File: src/rtl/ula_pkg.sv
`default_nettype none
// ============================================================================
// Package     : ula_pkg
// Description : Shared types and constants for the multi-byte 74181 sequencer.
//               Provides the controller state encoding, the common 74181
//               function-select codes, and the carry-in codes. The 74181 uses
//               an active-low carry convention.
// Revision    : 1.0 - initial release
// ============================================================================
package ula_pkg;

    typedef enum logic [1:0] {
        IDLE = 2'd0,
        RUN  = 2'd1,
        DONE = 2'd2
    } state_t;

    // Function-select codes for the 74181.
    // SUB uses m=0. XOR uses the same code with m=1.
    localparam logic [3:0] ULA_S_ADD = 4'b1001;
    localparam logic [3:0] ULA_S_SUB = 4'b0110;
    localparam logic [3:0] ULA_S_XOR = 4'b0110;

    // Carry-in codes. The carry is active-low.
    localparam logic ULA_CIN_NONE = 1'b1;
    localparam logic ULA_CIN_ONE  = 1'b0;

endpackage : ula_pkg
`default_nettype wire

File: src/rtl/ula_seq_ctrl.sv
`default_nettype none
// ============================================================================
// Module      : ula_seq_ctrl
// Description : Multi-byte sequencer for a shared 8-bit 74181 ALU. The block
//               latches an NBYTES-wide operation. It then drives the ALU one
//               byte per cycle, starting with the least significant byte. The
//               ALU carry-out of each byte feeds the carry-in of the next
//               byte. The block assembles the full result and reports the
//               final carry and the byte-wise equality.
// Revision    : 1.0 - initial release
//
// Parameters  : NBYTES      number of operand bytes (1..16)
// Macro       : ULA_SEQ_ABORT_EN  adds an 'abort' input. Asserting abort
//               during RUN returns the block to IDLE without a done pulse.
//
// Ports       : clk, rst              clock, synchronous active-high reset
//               start / ready         request handshake (accept = start&&ready)
//               op_a, op_b            operands, sampled on accept
//               op_s, op_m, op_c_in   ALU select, mode, initial carry (act-low)
//               done                  one-cycle pulse, results valid
//               result, c_out, eq     assembled result, top carry, equality
//               alu_a..alu_c_in       byte-wise drive to the ALU
//               alu_f, alu_c_out,
//               alu_a_eq_b            ALU responses (combinational)
// ============================================================================
module ula_seq_ctrl
    import ula_pkg::*;
#(
    parameter int NBYTES = 4
) (
    input  logic                  clk,
    input  logic                  rst,
    input  logic                  start,
`ifdef ULA_SEQ_ABORT_EN
    input  logic                  abort,
`endif
    output logic                  ready,
    input  logic [8*NBYTES-1:0]   op_a,
    input  logic [8*NBYTES-1:0]   op_b,
    input  logic [3:0]            op_s,
    input  logic                  op_m,
    input  logic                  op_c_in,
    output logic                  done,
    output logic [8*NBYTES-1:0]   result,
    output logic                  c_out,
    output logic                  eq,
    output logic [7:0]            alu_a,
    output logic [7:0]            alu_b,
    output logic [3:0]            alu_s,
    output logic                  alu_m,
    output logic                  alu_c_in,
    input  logic [7:0]            alu_f,
    input  logic                  alu_c_out,
    input  logic                  alu_a_eq_b
);

    localparam int              IDXW     = (NBYTES > 1) ? $clog2(NBYTES) : 1;
    localparam int              W        = 8 * NBYTES;
    localparam logic [IDXW-1:0] LAST_IDX = IDXW'(NBYTES - 1);

    state_t          r_state;
    logic [W-1:0]    r_a;
    logic [W-1:0]    r_b;
    logic [3:0]      r_s;
    logic            r_m;
    logic            r_carry;
    logic            r_eq_acc;
    logic [IDXW-1:0] r_idx;

    // The bit offset of the current byte.
    logic [IDXW+2:0] w_off;
    assign w_off = {r_idx, 3'b000};

    assign ready    = (r_state == IDLE) || (r_state == DONE);
    assign alu_a    = (r_state == RUN) ? r_a[w_off +: 8] : 8'h00;
    assign alu_b    = (r_state == RUN) ? r_b[w_off +: 8] : 8'h00;
    assign alu_s    = r_s;
    assign alu_m    = r_m;
    assign alu_c_in = r_carry;

    always_ff @(posedge clk) begin
        if (rst) begin
            r_state  <= IDLE;
            r_a      <= '0;
            r_b      <= '0;
            r_s      <= 4'h0;
            r_m      <= 1'b0;
            r_carry  <= ULA_CIN_NONE;
            r_eq_acc <= 1'b0;
            r_idx    <= '0;
            result   <= '0;
            c_out    <= 1'b1;
            eq       <= 1'b0;
            done     <= 1'b0;
        end else begin
            done <= 1'b0;
            case (r_state)
                IDLE, DONE: begin
                    if (start) begin
                        r_a      <= op_a;
                        r_b      <= op_b;
                        r_s      <= op_s;
                        r_m      <= op_m;
                        r_carry  <= op_c_in;
                        r_eq_acc <= 1'b1;
                        r_idx    <= '0;
                        r_state  <= RUN;
                    end else begin
                        r_state  <= IDLE;
                    end
                end
                RUN: begin
`ifdef ULA_SEQ_ABORT_EN
                    // An abort drops the current byte. The c_out and eq
                    // outputs keep their values from the previous operation.
                    if (abort) begin
                        r_state <= IDLE;
                        r_idx   <= '0;
                    end else
`endif
                    begin
                        result[w_off +: 8] <= alu_f;
                        r_carry            <= alu_c_out;
                        r_eq_acc           <= r_eq_acc & alu_a_eq_b;
                        if (r_idx == LAST_IDX) begin
                            r_idx   <= '0;
                            r_state <= DONE;
                            done    <= 1'b1;
                            c_out   <= alu_c_out;
                            eq      <= r_eq_acc & alu_a_eq_b;
                        end else begin
                            r_idx   <= r_idx + 1'b1;
                        end
                    end
                end
                default: r_state <= IDLE;
            endcase
        end
    end

endmodule : ula_seq_ctrl
`default_nettype wire

File: config.mk
export PLATFORM = asap7
export DESIGN_NAME = ula_seq_ctrl
export DESIGN_NICKNAME = d
export VERILOG_FILES = /design/src/rtl/ula_pkg.sv /design/src/rtl/ula_seq_ctrl.sv
export SDC_FILE = /design/constraint.sdc
export NUM_CORES = 1
export LEC_CHECK = 0
export ABC_AREA = 1
export BUFFER_PORTS_ARGS = -buffer_cell BUFx2_ASAP7_75t_R
export CAP_MARGIN = 15
export CORE_MARGIN = 0.5
export CORE_UTILIZATION = 35
export CORNER = WC
export DETAILED_ROUTE_END_ITERATION = 12
export GPL_TIMING_DRIVEN = 0
export HOLD_SLACK_MARGIN = 2.0
export SYNTH_ARGS = -nofsm -noshare
export SYNTH_HDL_FRONTEND = slang
export SYNTH_SLANG_ARGS = --single-unit
File: constraint.sdc
# times in ps, capacitances in fF
create_clock -name clk -period 615 [get_ports clk]
set_clock_uncertainty 15 [all_clocks]
set_input_delay 123 -clock clk [delete_from_list [all_inputs] [get_ports clk]]
set_output_delay 123 -clock clk [all_outputs]
set_load 2 [all_outputs]
==> results.py, run 1 <==
metrics = {
    "floorplanning": {
        "std_cell_rows": 56,
        "start_util_pct": 35.4,
        "dieArea_um2": 264,
        "io_pins": 141,
        "fp.dieH_um": 16.2,
        "core_um2": 229,
        "die_w_um": 16.2,
    },
    "clock_network": {
        "cts_buffers": 9,
        "cts_buffer_depth": 2,
        "clk_latency_ps": 101,
        "htreeDepth": 3,
        "cts_resized": 0,
        "clock-root-buffer": "BUFx4",
        "clk_pin_slew_ps": 52,
        "cts_tree": "done",
        "clock-sinks": 110,
        "cts.hold.buffers_added": 0,
    },
    "min_path": {
        "min_to": "alu_m",
        "hold_depth": 3,
        "hold_start": "op_m",
        "hold_path.class": "in -> reg",
    },
    "synth": {
        "yosys.cell_types.count": 19,
        "syn-num-nets": 672,
        "synthTopCellsByCount": "AOI21x1, DFFHQNx1, NOR2x1",
        "synth.most_common_cell": "AOI21x1",
        "yosysTopAreaCellShare_pct": 39.5,
        "ys_seq_area_share_pct": 39.5,
        "synth_area_um2": 81.2,
        "synth_xor_area_share_pct": 0,
        "yosysWarnings": 1,
        "synthCells": 589,
        "synth_compound_area_share_pct": 33.8,
        "synth_fa_ha_area_share_pct": 0,
        "synth_area_leaders": "DFFHQNx1, AOI21x1, NOR2x1",
        "syn_area_per_cell_um2": 0.138,
        "synth_area_leader_cell": "DFFHQNx1",
        "synth_top_flop_cell": "DFFHQNx1",
        "synth-seq-cells": 110,
        "synth_comb_area_leader": "compound AO/OA/AOI/OAI gates",
        "ys_async_sr_fraction_pct": 0,
        "synth-simple-area-share_pct": 18.4,
    },
    "critical_path": {
        "required_ps": 477,
        "slowest_stage": "DFFHQNx1",
        "rrSetupSlack_ps": 228,
        "critical_path_class": "reg -> out",
        "path_cells": "BUFx6f > INVx6 > NAND2x2 > BUFx6f > NOR2x1 > NOR2x1 > AOI21x1 > BUFx2",
        "endpoint_kind": "output port",
        "max_stage_delay_ps": 89,
        "r2r_end": "r_b[0]",
        "r2r_cells": 5,
        "critPathLaunchType": "register",
        "arrival_ps": 446,
        "worstPathMaxFanout": 10,
        "worstReg2RegStart": "r_state[0]",
    },
    "detailed_routing": {
        "wl_m4_um": 121,
        "vias_per_cell": 6.50,
        "routed.top_layer": "M5",
        "drc": 0,
        "wl_m3_um": 818,
        "drt_iter0_markers": 61,
        "m2Wirelength_um": 731,
        "wl_per_cell_um": 2.01,
        "dr_total_vias": 5574,
        "ant_nets": 0,
        "totalWireLength_um": 1720,
        "firstDrtPassIters": 3,
    },
    "sta": {
        "relSlewSlack_pct": 67.5,
        "worst_pin_slew_ps": 104,
        "clock.fmax_ghz": 1.71,
        "fin_tns_setup_ps": 0,
        "setup_viol": 0,
        "slew_viol_final": 0,
        "rsz0062_at_grt": "false",
        "final-hold-violation-count": 0,
        "period_needed_ps": 584,
        "finalCritPeriodShare_pct": 95.0,
    },
    "global_routing": {
        "grt_pass1_vias": 5438,
        "grt_remaining_overflow": 0,
        "grt_pass1_wl_um": 2710,
        "grt_use_total_pct": 8.13,
        "grt_max_degree": 20,
    },
    "finish": {
        "seqCellArea_um2": 32.1,
        "fin_cells": 857,
        "fillers": 1171,
        "multi_input_area_um2": 42.4,
        "synthToLayoutAreaGrowth_pct": 19.7,
        "fin_nets": 823,
        "drive_above_1_share_pct": 38.0,
        "n_antenna_cell": 0,
    },
    "power_and_ir_drop": {
        "power.density_mw_per_mm2": 3940,
        "vdd.ir_drop.worst_mv": 1.60,
        "cellLeakagePower_nw": 1150,
    },
    "job": {
        "drv_cap": 0,
    },
    "placed_design": {
        "numPortBuffers": 139,
        "dp_cells": 840,
        "place.gp.congestion": 0.548,
        "dp_hpwl_um": 1390,
    },
    "run_status": {
        "status": "finished, final reports clean",
    },
}
[critical path: cells and delay by family (launching register included)]
family / cells / cell delay, ps
AOI/OAI and AO/OA: 1 / 18
buffers and inverters: 4 / 147
DFF: 1 / 89
and+or+nand+nor: 3 / 87
[routing by layer]
| layer | global-route usage (%) | vias up |
|---|---|---|
| M7 | 0 | - |
| M6 | 0 | 0 |
| M5 | 1.83 | 0 |
| M4 | 2.35 | 70 |
| M3 | 15.9 | 282 |
| M2 | 19.5 | 2969 |
| M1 | - | 2253 |
[power by group]
group          internal [mW]  total [mW]  switching [mW]
Sequential             0.179       0.188         0.00845
Combinational         0.0341      0.0828          0.0479
Clock                 0.0509       0.113          0.0618
Total                  0.264       0.384           0.118
[what timing repair did]
action,in CTS,in global routing
setup buffers,0,1
endpoints found under the hold margin,0,0
endpoints found under the setup margin,0,6
[worst max path at each step]
stage | endpoint | slack [ps] | start | depth (start not counted)
3_5_place_dp | alu_a[6] | 133 | r_state[0] | 5
2_1_floorplan | alu_a[4] | 181 | r_state[0] | 4
3_3_place_gp | alu_b[5] | 131 | r_state[0] | 5
5_1_grt | alu_a[6] | 5 | r_idx[0] | 8
4_1_cts | alu_a[6] | 12 | r_state[0] | 5
6_report | alu_a[5] | 31 | r_idx[0] | 8
[layout by cell type, fill, tap and decap left out]
master / synthesis / routed
NAND2x1: 6 / 6
INVx5: 0 / 1
INVx2: 4 / 4
NOR2x1: 88 / 88
AND2x2: 1 / 1
AO21x1: 1 / 1
AOI21x1: 122 / 122
BUFx4: 0 / 9
INVx3: 2 / 3
NOR2x2: 3 / 3
BUFx4f: 3 / 3
DFFHQNx1: 110 / 110
NAND3x1: 35 / 35
BUFx6f: 7 / 7
CKINVDCx5p33: 0 / 1
INVx1: 45 / 45
OA21x2: 66 / 66
NAND2x2: 4 / 4
BUFx2: 17 / 157
BUFx3: 19 / 19
BUFx24: 0 / 2
OAI21x1: 55 / 55
INVx6: 1 / 3
[metrics by stage]
| stage | cell area [um2] | setup slack, ps | hold WS, ps | utilization (%) | total power [mW] |
|---|---|---|---|---|---|
| final | 97.2 | 30.9 | 31.8 | 42.4 | 0.384 |
| after global routing | 97.2 | 4.84 | 24.7 | 42.4 | 0.394 |
| after CTS | 97.1 | 12.0 | 28.3 | 42.3 | 0.385 |
| after detailed placement | 94.6 | 133 | 63.3 | 41.2 | 0.279 |
| after global placement | 94.6 | 131 | 62.5 | 41.2 | 0.278 |
| after floorplan | 81.2 | 181 | 60.5 | - | 0.257 |
[area by class of cell]
type | instances | area share (%)
Buffer | 46 | 4.39
Inverter | 52 | 2.53
Clock buffer | 11 | 1.84
Clock inverter | 5 | 0.750
Multi-Input combinational cell | 381 | 43.6
Sequential cell | 110 | 33.0
Timing Repair Buffer | 140 | 10.5
Tap cell | 112 | 3.36
[cells by family after synthesis]
family | after synthesis
buffers and inverters | 98
DFF | 110
AOI/OAI and AO/OA | 244
and+or+nand+nor | 137
[sequential cells by signal, summed over array words and instances, names as in the netlist, 2 cells and up]
register / count
r_state: 2
r_a: 32
r_b: 32
result: 32
alu_s: 4
r_idx: 2
(Power assumes the default switching activity.)
==> inputs of run 2 (changes only) <==
--- a/config.mk
+++ b/config.mk
@@ -8,12 +8,15 @@
 export ABC_AREA = 1
 export BUFFER_PORTS_ARGS = -buffer_cell BUFx2_ASAP7_75t_R
 export CAP_MARGIN = 15
+export CELL_PAD_IN_SITES_DETAIL_PLACEMENT = 0
+export CELL_PAD_IN_SITES_GLOBAL_PLACEMENT = 1
 export CORE_MARGIN = 0.5
 export CORE_UTILIZATION = 35
 export CORNER = WC
 export DETAILED_ROUTE_END_ITERATION = 12
 export GPL_TIMING_DRIVEN = 0
 export HOLD_SLACK_MARGIN = 2.0
+export PLACE_DENSITY_LB_ADDON = 0.1
 export SYNTH_ARGS = -nofsm -noshare
 export SYNTH_HDL_FRONTEND = slang
 export SYNTH_SLANG_ARGS = --single-unit
==> results.py, run 2 (synthesis gave the netlist of run 1 again) <==
metrics = {
    "sta": {
        "setup_viol": 0,
        "relSlewSlack_pct": 65.7,
        "fin_tns_setup_ps": 0,
        "slew_viol_final": 0,
        "finalCritPeriodShare_pct": 95.3,
        "final.setup.worst_slack_ps": 28.6,
        "worst_pin_slew_ps": 110,
        "rsz0062_at_grt": "false",
        "final-hold-violation-count": 0,
        "clock.fmax_ghz": 1.71,
        "period_needed_ps": 586,
    },
    "global_routing": {
        "grt_use_total_pct": 8.52,
        "grt_pass1_vias": 5564,
        "grt_max_degree": 20,
        "grt_remaining_overflow": 0,
        "grt_pass1_wl_um": 2800,
    },
    "critical_path": {
        "critical_path_class": "reg -> out",
        "required_ps": 477,
        "r2r_cells": 4,
        "critPathLaunchType": "register",
        "arrival_ps": 448,
        "startpoint": "r_idx[0]",
        "r2r_end": "r_b[0]",
        "worstReg2RegStart": "r_state[0]",
        "crit_path_end": "alu_a[6]",
        "rrSetupSlack_ps": 241,
        "worstPathMaxFanout": 10,
        "endpoint_kind": "output port",
    },
    "min_path": {
        "hold_path.class": "in -> reg",
    },
    "floorplanning": {
        "std_cell_rows": 56,
        "start_util_pct": 35.4,
        "io_pins": 141,
        "fp.dieH_um": 16.2,
        "die_w_um": 16.2,
        "dieArea_um2": 264,
        "core_um2": 229,
    },
    "clock_network": {
        "cts_buffers": 9,
        "cts_tree": "done",
        "clock-root-buffer": "BUFx4",
        "clk_pin_slew_ps": 53,
        "clk_latency_ps": 100,
        "htreeDepth": 3,
        "clock-sinks": 110,
        "cts_buffer_depth": 2,
    },
    "power_and_ir_drop": {
        "vdd.ir_drop.worst_mv": 1.12,
        "cellLeakagePower_nw": 1140,
        "power.density_mw_per_mm2": 3820,
        "swShare_pct": 31.7,
        "clock_power_share_pct": 26.9,
        "internal-power_mw": 0.252,
        "share_comb_of_total_power_pct": 22.4,
        "p_sw_mw": 0.118,
        "seqPwrFrac_pct": 50.8,
    },
    "finish": {
        "seqCellArea_um2": 32.1,
        "fin_nets": 822,
        "fillers": 1213,
        "n_antenna_cell": 0,
        "largest_registers": "r_a (32), r_b (32), result (32)",
        "final_common_cell": "BUFx2",
        "synthToLayoutAreaGrowth_pct": 19.4,
        "final_cell_mix": "BUFx2, AOI21x1, DFFHQNx1, NOR2x1, OA21x2",
        "fin_cells": 856,
        "multi_input_area_um2": 42.4,
        "drive_above_1_share_pct": 38.0,
    },
    "detailed_routing": {
        "drt_iter0_markers": 50,
        "ant_nets": 0,
        "firstDrtPassIters": 2,
        "dr_total_vias": 5556,
        "wl_per_cell_um": 2.10,
        "vias_per_cell": 6.49,
        "totalWireLength_um": 1800,
        "drc": 0,
    },
    "placed_design": {
        "place.gp.congestion": 0.534,
        "dp_cells": 840,
        "pre_cts_slack_ps": 130,
        "numPortBuffers": 139,
        "dp_hpwl_um": 1430,
    },
    "job": {
        "drv_cap": 0,
    },
    "run_status": {
        "status": "finished, final reports clean",
    },
}
## run 2: layout make-up
type	instances	area share, %
tap	112	3.37
clock inverter	6	1.04
sequential	110	33.1
buffer	46	4.40
multi-input combinational	381	43.7
timing repair buffer	139	10.4
clock buffer	10	1.40
inverter	52	2.54
## run 2: per-layer routing
metal / part of all wire, % / wire length, um / GRT usage [%]
M2: 42 / 760 / 19.7
M3: 48 / 869 / 17.3
M4: 5.8 / 105 / 1.90
M5: 3.4 / 61 / 2.49
M6: 0 / 0 / 0
M7: 0 / 0 / 0
## run 2: worst min path at each step
stage / cells past startpoint / end / startpoint / slack [ps]
after floorplan: 1 / alu_m / alu_m / 61
after CTS: 3 / alu_s[2] / op_s[2] / 27
after global placement: 1 / alu_s[2] / alu_s[2] / 63
final: 3 / alu_s[2] / op_s[2] / 31
after detailed placement: 1 / alu_m / alu_m / 64
after global routing: 3 / alu_s[3] / op_s[3] / 24
## run 2: repair_timing
action,4_1_cts,5_1_grt
setup buffers,0,0
endpoints found under the setup margin,0,10
gates resized for setup,0,1
hold buffers,0,0
## run 2: critical path, stage by stage (launching register included)
cell	delay (ps)
DFFHQNx1	89
BUFx6f	37
INVx6	21
NAND2x2	42
BUFx6f	51
NOR2x1	22
NOR2x1	23
AOI21x1	19
BUFx2	41
## run 2: power by group through the flow
stage          Clock [mW]  Combinational [mW]  Sequential (mW)
2_1_floorplan           0              0.0631            0.194
3_3_place_gp            0              0.0833            0.195
3_5_place_dp            0              0.0839            0.195
4_1_cts             0.102              0.0840            0.188
5_1_grt             0.106              0.0875            0.189
6_report           0.0996              0.0830            0.188
## run 2: stage by stage
stage / util, % / hold WS [ps] / power, mW / instance area [um2]
floorplan: - / 60.5 / 0.257 / 81.2
global placement: 41.2 / 62.7 / 0.279 / 94.6
detailed placement: 41.2 / 63.8 / 0.279 / 94.6
CTS: 42.3 / 26.8 / 0.374 / 97.0
global route: 42.3 / 23.7 / 0.383 / 97.0
finish: 42.3 / 30.7 / 0.371 / 97.0
==> inputs of run 3 (changes only) <==
==> constraint.sdc (replaced) <==
# times in ps, capacitances in fF
create_clock -name clk -period 615 [get_ports clk]
set_clock_uncertainty 15 [all_clocks]
set_input_delay 61.5 -clock clk [delete_from_list [all_inputs] [get_ports clk]]
set_output_delay 61.5 -clock clk [all_outputs]
set_load 2 [all_outputs]
==> results.py, run 3 (synthesis gave the netlist of run 1 again) <==
metrics = {
    "detailed_routing": {
        "ant_nets": 0,
        "wl_m4_um": 101,
        "wl_m3_um": 942,
        "drc": 0,
        "firstDrtPassIters": 4,
        "totalWireLength_um": 1860,
        "drt_iter0_markers": 40,
        "dr_total_vias": 6216,
        "wl_per_cell_um": 1.85,
        "vias_per_cell": 6.18,
        "m2Wirelength_um": 766,
    },
    "min_path": {
        "hold_path.class": "in -> reg",
        "hold_depth": 4,
        "min_to": "r_eq_acc",
        "hold_start": "alu_a_eq_b",
    },
    "finish": {
        "final_cell_mix": "BUFx2, AOI21x1, DFFHQNx1, NOR2x1, OA21x2",
        "multi_input_area_um2": 42.4,
        "final_common_cell": "BUFx2",
        "n_antenna_cell": 0,
        "drive_above_1_share_pct": 48.3,
        "fin_nets": 972,
        "fillers": 1239,
        "largest_registers": "r_a (32), r_b (32), result (32)",
        "synthToLayoutAreaGrowth_pct": 32.9,
        "seqCellArea_um2": 32.1,
    },
    "sta": {
        "setup_viol": 0,
        "rsz0062_at_grt": "false",
        "fin_tns_setup_ps": 0,
        "relSlewSlack_pct": 65.5,
        "worst_pin_slew_ps": 110,
        "timing.hold.ws_ps": 9.78,
        "slew_viol_final": 0,
        "clock.fmax_ghz": 1.86,
        "period_needed_ps": 538,
        "finalCritPeriodShare_pct": 87.5,
        "final-hold-violation-count": 0,
    },
    "power_and_ir_drop": {
        "power.density_mw_per_mm2": 3550,
        "cellLeakagePower_nw": 1280,
        "vdd.ir_drop.worst_mv": 1.13,
    },
    "clock_network": {
        "clock-sinks": 110,
        "htreeDepth": 3,
        "clk_latency_ps": 100,
        "cts_buffer_depth": 2,
        "clock-root-buffer": "BUFx4",
        "cts_resized": 0,
        "cts_setup_buffers": 0,
        "cts.hold.buffers_added": 148,
        "clk_pin_slew_ps": 52,
        "cts_buffers": 9,
        "cts_tree": "done",
    },
    "floorplanning": {
        "dieArea_um2": 264,
        "core_um2": 229,
        "io_pins": 141,
        "start_util_pct": 35.4,
        "std_cell_rows": 56,
        "die_w_um": 16.2,
        "fp.dieH_um": 16.2,
    },
    "critical_path": {
        "rrSetupSlack_ps": 236,
        "required_ps": 539,
        "slowest_stage": "DFFHQNx1",
        "endpoint_kind": "output port",
        "path_common_cell": "BUFx2",
        "r2r_cells": 4,
        "worstPathMaxFanout": 10,
        "critical_path_class": "reg -> out",
        "arrival_ps": 462,
        "r2r_end": "r_b[0]",
        "max_stage_delay_ps": 127,
        "worstReg2RegStart": "r_state[0]",
        "critPathLaunchType": "register",
        "path_cells": "INVx2 > NAND2x2 > BUFx2 > AOI21x1 > BUFx2",
    },
    "global_routing": {
        "grt_use_total_pct": 8.83,
        "grt_pass1_vias": 6230,
        "grt_remaining_overflow": 0,
        "grt_pass1_wl_um": 2950,
        "grt_max_degree": 20,
    },
    "placed_design": {
        "place.gp.congestion": 0.534,
        "dp_hpwl_um": 1430,
        "numPortBuffers": 139,
    },
    "run_status": {
        "status": "finished, final reports clean",
    },
    "job": {
        "drv_cap": 0,
    },
}
## run 3: stage by stage
step                      setup WS, ps  instance area, um2  total power [mW]  util [%]  instances
after floorplan                    243                81.2             0.257         -        589
after global placement             192                94.6             0.279      41.2        840
after detailed placement           192                94.6             0.279      41.2        840
after CTS                         68.4                 108             0.386      47.0       1004
after global routing              47.5                 108             0.396      47.0       1006
final                             76.9                 108             0.384      47.0       1006
## run 3: power by group
part	internal (mW)	switching, mW	total [mW]
Clock	0.0388	0.0612	0.100
Sequential	0.179	0.00860	0.188
Combinational	0.0434	0.0512	0.0955
## run 3: final cells by class
class,instances,share of cell area [%]
Sequential cell,110,29.7
Clock inverter,6,0.932
Tap cell,112,3.03
Timing Repair Buffer,289,19.5
Buffer,46,3.96
Inverter,52,2.28
Clock buffer,10,1.26
Multi-Input combinational cell,381,39.3
## run 3: critical path: cells and delay by family, from the launching register on
family          cells  cell delay (ps)
buf+inv             3              153
compound gates      1               33
simple gates        1               45
flops               1              127
## run 3: metal layers
layer  vias up  GRT usage, %  part of all wire [%]
M1        2551             -                     -
M2        3319          19.9                    41
M3         258          18.6                    51
M4          88          1.84                   5.4
M5           0          2.32                   2.8
M6           0             0                     0
M7           -             0                     0
## run 3: worst max-delay path by stage
stage                          start       end  slack, ps
after global placement    r_state[0]  alu_b[6]        192
after global routing      r_state[0]  alu_b[6]         48
after floorplan           r_state[0]  alu_a[4]        243
final                     r_state[0]  alu_b[6]         77
after detailed placement  r_state[0]  alu_b[6]        192
after CTS                 r_state[0]  alu_b[6]         68
